File: config.mk
export PLATFORM = asap7
export DESIGN_NAME = obi_rr_arbiter
export DESIGN_NICKNAME = d
export VERILOG_FILES = /design/src/rtl/obi_rr_arbiter.sv
export SDC_FILE = /design/constraint.sdc
export NUM_CORES = 1
export LEC_CHECK = 0
export BUFFER_PORTS_ARGS = -buffer_cell BUFx2_ASAP7_75t_R
export CAP_MARGIN = 20
export CORE_AREA = 1 1 10.1 10.3
export CORNER = TC
export DETAILED_ROUTE_END_ITERATION = 16
export DIE_AREA = 0 0 11.1 11.3
export PLACE_DENSITY = 0.8
export SLEW_MARGIN = 20
export SYNTH_ARGS = -nofsm -noshare
export SYNTH_HDL_FRONTEND = slang
export SYNTH_SLANG_ARGS = --single-unit
File: constraint.sdc
# times in ps, capacitances in fF
create_clock -name clk_i -period 620 [get_ports clk_i]
set_clock_uncertainty 5 [all_clocks]
set_input_delay 124 -clock clk_i [delete_from_list [all_inputs] [get_ports clk_i]]
set_output_delay 124 -clock clk_i [all_outputs]
set_load 1 [all_outputs]
File: src/rtl/obi_rr_arbiter.sv
// Round-robin arbiter sharing one single-outstanding OBI subordinate between
// NUM_MGR managers; the selection is locked from first request until the response.
module obi_rr_arbiter #(
  parameter int NUM_MGR    = 2,
  parameter int ADDR_WIDTH = 32,
  parameter int DATA_WIDTH = 32
) (
  input  logic                             clk_i,
  input  logic                             reset_ni,
  input  logic [NUM_MGR-1:0]               mgr_req_i,
  output logic [NUM_MGR-1:0]               mgr_gnt_o,
  input  logic [NUM_MGR*ADDR_WIDTH-1:0]    mgr_addr_i,
  input  logic [NUM_MGR-1:0]               mgr_we_i,
  input  logic [NUM_MGR*DATA_WIDTH/8-1:0]  mgr_be_i,
  input  logic [NUM_MGR*DATA_WIDTH-1:0]    mgr_wdata_i,
  output logic [NUM_MGR-1:0]               mgr_rvalid_o,
  input  logic [NUM_MGR-1:0]               mgr_rready_i,
  output logic [NUM_MGR*DATA_WIDTH-1:0]    mgr_rdata_o,
  output logic [NUM_MGR-1:0]               mgr_err_o,
  output logic                             sub_req_o,
  input  logic                             sub_gnt_i,
  output logic [ADDR_WIDTH-1:0]            sub_addr_o,
  output logic                             sub_we_o,
  output logic [DATA_WIDTH/8-1:0]          sub_be_o,
  output logic [DATA_WIDTH-1:0]            sub_wdata_o,
  input  logic                             sub_rvalid_i,
  output logic                             sub_rready_o,
  input  logic [DATA_WIDTH-1:0]            sub_rdata_i,
  input  logic                             sub_err_i
);

  localparam int BE_WIDTH = DATA_WIDTH / 8;
  localparam int IDX_W    = (NUM_MGR > 1) ? $clog2(NUM_MGR) : 1;

  typedef enum logic [1:0] {IDLE, ADDR, RESP} state_t;

  state_t           state_q;
  logic [IDX_W-1:0] owner_q;
  logic [IDX_W-1:0] prio_q;
  logic [IDX_W-1:0] winner;
  logic [IDX_W-1:0] sel;
  logic             found;
  logic             any_req;
  logic             owner_req;
  logic             owner_rready;

  function automatic logic [IDX_W-1:0] next_idx(input logic [IDX_W-1:0] idx);
    return (idx == IDX_W'(NUM_MGR - 1)) ? '0 : idx + IDX_W'(1);
  endfunction

  // Two passes emulate a circular search that starts at prio_q.
  always_comb begin
    winner = prio_q;
    found  = 1'b0;
    for (int i = 0; i < NUM_MGR; i++) begin
      if (!found && mgr_req_i[i] && (IDX_W'(i) >= prio_q)) begin
        winner = IDX_W'(i);
        found  = 1'b1;
      end
    end
    for (int i = 0; i < NUM_MGR; i++) begin
      if (!found && mgr_req_i[i] && (IDX_W'(i) < prio_q)) begin
        winner = IDX_W'(i);
        found  = 1'b1;
      end
    end
  end

  always_comb begin
    any_req      = |mgr_req_i;
    owner_req    = 1'b0;
    owner_rready = 1'b0;
    for (int i = 0; i < NUM_MGR; i++) begin
      if (owner_q == IDX_W'(i)) begin
        owner_req    = mgr_req_i[i];
        owner_rready = mgr_rready_i[i];
      end
    end
  end

  assign sel = (state_q == IDLE) ? winner : owner_q;

  always_comb begin
    case (state_q)
      IDLE:    sub_req_o = any_req;
      ADDR:    sub_req_o = owner_req;
      default: sub_req_o = 1'b0;
    endcase
  end

  // A-channel fields are forced to zero whenever no request is presented.
  always_comb begin
    sub_addr_o  = '0;
    sub_we_o    = 1'b0;
    sub_be_o    = '0;
    sub_wdata_o = '0;
    mgr_gnt_o   = '0;
    for (int i = 0; i < NUM_MGR; i++) begin
      if (sub_req_o && (sel == IDX_W'(i))) begin
        sub_addr_o  = mgr_addr_i[i*ADDR_WIDTH +: ADDR_WIDTH];
        sub_we_o    = mgr_we_i[i];
        sub_be_o    = mgr_be_i[i*BE_WIDTH +: BE_WIDTH];
        sub_wdata_o = mgr_wdata_i[i*DATA_WIDTH +: DATA_WIDTH];
      end
      if (((state_q == IDLE && any_req) || state_q == ADDR) && (sel == IDX_W'(i))) begin
        mgr_gnt_o[i] = sub_gnt_i;
      end
    end
  end

  always_comb begin
    mgr_rvalid_o = '0;
    mgr_rdata_o  = '0;
    mgr_err_o    = '0;
    sub_rready_o = (state_q == RESP) && owner_rready;
    for (int i = 0; i < NUM_MGR; i++) begin
      if ((state_q == RESP) && (owner_q == IDX_W'(i))) begin
        mgr_rvalid_o[i]                          = sub_rvalid_i;
        mgr_rdata_o[i*DATA_WIDTH +: DATA_WIDTH]  = sub_rdata_i;
        mgr_err_o[i]                             = sub_err_i;
      end
    end
  end

  // Priority advances only when the subordinate accepts a request.
  always_ff @(posedge clk_i or negedge reset_ni) begin
    if (!reset_ni) begin
      state_q <= IDLE;
      owner_q <= '0;
      prio_q  <= '0;
    end else begin
      case (state_q)
        IDLE: begin
          if (any_req) begin
            owner_q <= winner;
            if (sub_gnt_i) begin
              prio_q  <= next_idx(winner);
              state_q <= RESP;
            end else begin
              state_q <= ADDR;
            end
          end
        end
        ADDR: begin
          if (owner_req && sub_gnt_i) begin
            prio_q  <= next_idx(owner_q);
            state_q <= RESP;
          end
        end
        RESP: begin
          if (sub_rvalid_i && owner_rready) begin
            state_q <= IDLE;
          end
        end
        default: state_q <= IDLE;
      endcase
    end
  end

endmodule

==> results of run 1 <==
[path summary, 6_finish.rpt]
kind                            start              to  slack (ps)  depth (start not counted)
setup reg to reg           state_q[0]      state_q[1]         376                          4
hold reg to reg                prio_q          prio_q          82                          2
setup / recovery           state_q[0]  sub_addr_o[22]         117                          6
hold / removal               reset_ni         owner_q          77                          1
min in group clk_i             prio_q          prio_q          82                          2
max in group asynchronous    reset_ni      state_q[0]         519                          1
[cell families (layout without fill, tap and decap cells)]
family | count (synthesis) | after routing | synth area share (%)
DFF | 4 | 4 | 6.400
other | 1 | 4 | 0.1846
AOI/OAI and AO/OA | 84 | 84 | 48.98
buffers and inverters | 31 | 331 | 10.77
and+or+nand+nor | 90 | 90 | 33.66
[metrics by stage]
step / hold WS [ps] / cell area (um2) / util (%) / total power [mW] / instances
after global placement: 79.74 / 47.05 / 56.50 / 0.2926 / 578
final: 76.86 / 47.27 / 56.76 / 0.3026 / 581
after detailed placement: 82.60 / 47.05 / 56.50 / 0.2947 / 578
after CTS: 76.47 / 47.27 / 56.76 / 0.3035 / 581
after floorplan: 76.13 / 23.82 / - / 0.1943 / 213
after global routing: 75.41 / 47.27 / 56.76 / 0.3161 / 581
[sequential cells by signal, summed over array words and instances, names as in the netlist]
register	cells
state_q	2
prio_q	1
owner_q	1
[metal layers]
layer,track usage (%),vias to the layer above
M7,0,-
M5,4.608,0
M6,0,0
M1,-,1371
M4,10.33,135
M3,23.30,480
M2,21.78,1719
[cell type report]
| cell class | instances | area (um2) |
|---|---|---|
| timing repair buffer | 321 | 23.49 |
| fill | 458 | 36.01 |
| tap | 68 | 1.983 |
| inverter | 7 | 0.3062 |
| multi-input combinational | 174 | 19.58 |
| clock buffer | 3 | 0.2187 |
| tie | 4 | 0.1750 |
| sequential | 4 | 1.516 |
[power by group through the flow]
stage          clock [mW]  combinational (mW)  sequential, mW
2_1_floorplan           0               0.178          0.0165
3_3_place_gp            0               0.269          0.0235
3_5_place_dp            0               0.271          0.0236
4_1_cts           0.00789               0.272          0.0236
5_1_grt           0.00840               0.284          0.0241
6_report          0.00775               0.271          0.0234
[worst reg2reg max path, stage delays in order, from the launching register on]
cell and delay [ps]:
DFFASRHQNx1 99, INVx1 30, OA211x2 50, OR2x2 29, NAND2x1 13
[cell usage after synthesis (all sizes together), types with 2 or more instances]
library cell,number
OR2,2
AND3,6
DFFASRHQN,4
AND2,70
INV,7
AO32,2
NAND2,6
AO21,4
OA21,4
BUF,24
AO22,70
OR3,2
NOR2,3
==> results by group, run 1 <==
Timing
  • Final Hold Vio Count: 0
  • TNS Setup: 0 ps
  • Final setup violating endpoints: 0
  • Min Tclk post-route: between 500 and 600 ps
  • Slew margin rel.: about a third
  • Unrepaired setup endpoints after global routing: no
  • Fin worst setup slack: between 100 and 150 ps
  • Fin. max-slew vios: 0
  • Worst Tran Pin Value: between 200 and 250 ps
  • Tcrit/Tclk final: 81.19%
  • Fmax: 1.987 GHz

Clocking
  • Sink Count: 4
  • Clock root cell: BUFx2
  • # Post-CTS Setup Buffers: 0
  • Worst-Skew Late Latency: 34 ps
  • Hold Buf Count CTS: 0
  • Post-cts sizing count: 0
  • Register clock-pin slew on the reported worst setup and hold paths: 9 ps
  • CTS Buf Count: 3
  • H-tree depth: 1
  • Maximum clock insertion buffer count: 2
  • CTS tree: built

Yosys
  • Yosys cell types: 25
  • Synth top area cells: AO22x2 37%, AND2x2 26%, DFFASRHQNx1 6.4%
  • Most used DFF post-synth: DFFASRHQNx1
  • Avg Inst Size Synth: 0.1128 um2
  • FFs w/ async S/R, synth: 100.0%
  • Synth Cell Area: approximately 24 um2
  • Syn. warnings: 1
  • Area share of the largest cell type after synthesis: between 30% and 40%
  • Seq cells post-synth: 4
  • Sequential-to-total area share from yosys stat: ~6.4%
  • Post-Synthesis Cells: 210
  • Dominant cell type by area after synthesis: AO22x2

Die
  • Die H: 11.30 um
  • # rows: 34
  • Boundary pin count: 320
  • Die W: 11.10 um
  • Full die area: 125.4 um2
  • Starting Density: 28.45%
  • Core Area: 83.28 um2

Power and ir drop
  • Logic pwr share: 89.7%
  • Peak VDD IR: 1.649 mV
  • Internal power: 0.1742 mW
  • Sw Ratio: 42.42%
  • Clock Power Share: roughly 2.6%
  • Leak Pwr: 47.66 nW
  • Power density cells: ~6400 nW/um2
  • Flop pwr share: 7.7%
  • Net Switching: 0.1283 mW

Place
  • HPWL Detailed: 1180 um
  • Setup slack at placement: roughly 120 ps
  • IO Port Bufs: between 300 and 400
  • Gpl congestion: 0.6445

Worst setup path
  • Crit start category: register
  • Slowest stage delay, CP: 98 ps
  • Worst-path maximum fanout: 69
  • Top cell family by delay on the critical path: buffers and inverters
  • Slowest CP cell: DFFASRHQNx1
  • CP endpoint kind: output pin
  • Crit-path cells: INVx1 > OR3x1 > AND3x2 > BUFx3 > AO22x2 > BUFx2
  • Crit Path Class: reg2out
  • WP buf/inv: 3
  • Crit path DAT: 374 ps
  • WP data required: between 400 and 500 ps

Route
  • DRC Markers: 0
  • Final ANT Viol Nets: 0
  • Topmost layer with routed signal wires: M5
  • WL M2: 397 um
  • M4 wire len: 290 um
  • Final wirelength: 1355 um
  • Vias: 3705
  • Vias per cell: 6.377
  • DRT Pass-1 Iters: 4
  • DR WL/cell: 2.332 um
  • M3 wire length: approximately 550 um
  • DRT iter0 DRCs: 95

GRT
  • Vias in the first global route: 3666
  • Largest net degree at the start of global routing: 70
  • First-pass GRT wire length: ~1900 um
  • Total grt overflow: 0
  • Total track usage: approximately an eighth

Finish
  • Layout cell share with drive strength beyond 1: about 90%
  • Antenna Cells: 0
  • Most frequent cells in the layout: 322 x BUFx2, 70 x AND2x2, 60 x AO22x2
  • Commonest non-fill, non-tap cell in the layout: BUFx2
  • Fin nets: 694
  • Area Overhead vs Synth: 99.51%

Worst hold path
  • HP Class: in2async

Run
  • Max_cap viols: 0

Status
  • Outcome: finished, final reports clean
No activity file was read; power rests on OpenSTA's default activity.
==> inputs of run 2 (changes only) <==
- CORE_AREA: 1 1 10.1 10.3 -> not set
- CORE_UTILIZATION: not set -> 27
- DIE_AREA: 0 0 11.1 11.3 -> not set
- PLACE_DENSITY: 0.8 -> 0.79
- clock period: 620 -> 450 ps (I/O delays scaled with it)
==> run 2 against run 1 <==
Count of clock-buffer cells in the layout unchanged; flip-flop and latch count unchanged; power up 38%; wire length down 1.3%; design area up 0.68%.
==> results by group, run 2 (same netlist as run 1, synthesis figures left out) <==
Status
  • Outcome: finished, final reports clean

Route
  • Topmost layer with routed signal wires: M5
  • DRT Pass-1 Iters: 3 (-1)
  • M3 wire length: 542 um (-0.55%)
  • DRC Markers: 0 (unchanged)
  • DRT iter0 DRCs: 69 (-27%)
  • M4 wire len: 304 um (+4.8%)
  • Final wirelength: 1338 um (-1.3%)
  • DR WL/cell: 2.291 um (-1.8%)
  • Vias per cell: 6.221 (-2.4%)
  • Vias: 3633 (-1.9%)
  • WL M2: 346 um (-13%)
  • Final ANT Viol Nets: 0 (unchanged)

Finish
  • Most frequent cells in the layout: 322 x BUFx2, 70 x AND2x2, 60 x AO22x2
  • Largest register FFs: 2 (unchanged)
  • Largest registers: state_q (2), owner_q (1), prio_q (1)
  • Biggest register: state_q
  • Layout cell share with drive strength beyond 1: 90.70% (about the same)
  • Fin nets: 697 (+0.43%)
  • Layout Utilization: 55.81% (-0.94 points)
  • Area Overhead vs Synth: 100.9%
  • Commonest non-fill, non-tap cell in the layout: BUFx2
  • Antenna Cells: 0 (unchanged)

GRT
  • First-pass GRT wire length: 1870 um (-3.1%)
  • Largest net degree at the start of global routing: 70 (unchanged)
  • Vias in the first global route: 3637 (-0.79%)
  • Total track usage: 11.57% (-0.61 points)
  • Total grt overflow: 0 (unchanged)

Clocking
  • Hold Buf Count CTS: 0 (unchanged)
  • Clock root cell: BUFx2
  • Post-cts sizing count: 0 (unchanged)
  • H-tree depth: 1 (unchanged)
  • CTS tree: built
  • Worst-Skew Late Latency: 35 ps (about the same)
  • Sink Count: 4 (unchanged)
  • CTS Buf Count: 3 (unchanged)
  • Maximum clock insertion buffer count: 2 (unchanged)
  • Register clock-pin slew on the reported worst setup and hold paths: 10 ps (about the same)
  • # Post-CTS Setup Buffers: 0 (unchanged)

Timing
  • Tcrit/Tclk final: 93.77%
  • Slew margin rel.: 67.19% (+33 points)
  • Unrepaired setup endpoints after global routing: no
  • Fmax: 2.370 GHz
  • Final setup violating endpoints: 0 (unchanged)
  • Min Tclk post-route: 422.0 ps
  • TNS Setup: 0 ps (unchanged)
  • Hold_ws: 42.13 ps (-34.72 ps)
  • Fin. max-slew vios: 0 (unchanged)
  • Final Hold Vio Count: 0 (unchanged)
  • Worst Tran Pin Value: 105.0 ps (-106.0 ps)

Worst setup path
  • R2r endpoint: prio_q
  • Crit Path Class: reg2out
  • Crit start category: register
  • Worst-path maximum fanout: 69 (unchanged)
  • Crit path DAT: 327 ps (-47 ps)
  • Worst r2r src: state_q[1]
  • Cells on worst reg2reg path: 4 (unchanged)
  • Register-to-register setup slack: 220 ps (-156 ps)
  • CP endpoint kind: output pin
  • WP data required: 355 ps (-136 ps)

Place
  • IO Port Bufs: 319 (unchanged)
  • HPWL Detailed: 1198 um (+1.5%)
  • Gpl congestion: 0.6197 (-3.8%)

Die
  • # rows: 34 (unchanged)
  • Boundary pin count: 320 (unchanged)
  • Starting Density: 27.79% (-0.66 points)
  • Core Area: 85.26 um2 (+2.4%)
  • Full die area: 129.2 um2 (+3.0%)
  • Die W: 11.37 um (+2.4%)
  • Die H: 11.37 um (+0.59%)

Run
  • Max_cap viols: 0 (unchanged)

Power and ir drop
  • Peak VDD IR: 3.470 mV (+110%)
  • Power density cells: 8770 nW/um2 (+37%)
  • Leak Pwr: 48.22 nW (+1.2%)

Worst hold path
  • HP Class: in2async
-- run 2: changes by cell type in the layout (fill, tap and decap cells not counted), sizes merged --
cell | before | now
BUF | 324 | 327
-- run 2: cell type report --
cell class / count / area [um2]
clock buffers: 3 / 0.2187
fillers: 459 / 37.67
inverters: 7 / 0.3062
multi-input cells: 174 / 19.58
flip-flops and latches: 4 / 1.516
well taps: 68 / 1.983
tie cells: 4 / 0.1750
repair buffers: 324 / 23.81
-- run 2: metal layers --
metal | vias to the layer above | track usage, %
M7 | - | 0
M6 | 0 | 0
M5 | 0 | 5.364
M4 | 150 | 10.12
M3 | 417 | 21.93
M2 | 1689 | 19.78
M1 | 1377 | -
-- run 2: worst max path at each step --
stage	start	to	slack [ps]
floorplan	mgr_req_i[0]	sub_addr_o[26]	117
global placement	mgr_req_i[1]	sub_wdata_o[28]	69
detailed placement	mgr_req_i[1]	sub_wdata_o[30]	63
CTS	state_q[0]	sub_wdata_o[31]	44
global route	state_q[0]	sub_wdata_o[31]	20
finish	state_q[0]	sub_wdata_o[30]	28
-- run 2: critical path, cell delays in order (launching register included) --
cell,delay (ps)
DFFASRHQNx1,87
INVx1,29
OR3x1,23
AND3x2,29
BUFx6f,37
AO22x1,43
BUFx2,20
-- run 2: stage by stage --
step | instance area (um2) | setup slack, ps | power [mW] | cells
after CTS | 47.59 | 43.52 | 0.4185 | 584
after global placement | 47.37 | 68.78 | 0.4024 | 581
after detailed placement | 47.37 | 63.40 | 0.4066 | 581
final | 47.59 | 28.05 | 0.4174 | 584
after floorplan | 23.82 | 117.4 | 0.2677 | 213
after global routing | 47.59 | 19.61 | 0.4350 | 584
-- run 2: power breakdown --
| group | internal [mW] | total [mW] | switching [mW] |
|---|---|---|---|
| Sequential | 0.0180 | 0.0312 | 0.0131 |
| Clock | 0.00671 | 0.0112 | 0.00444 |
| Combinational | 0.216 | 0.375 | 0.159 |
| Total | 0.241 | 0.417 | 0.176 |
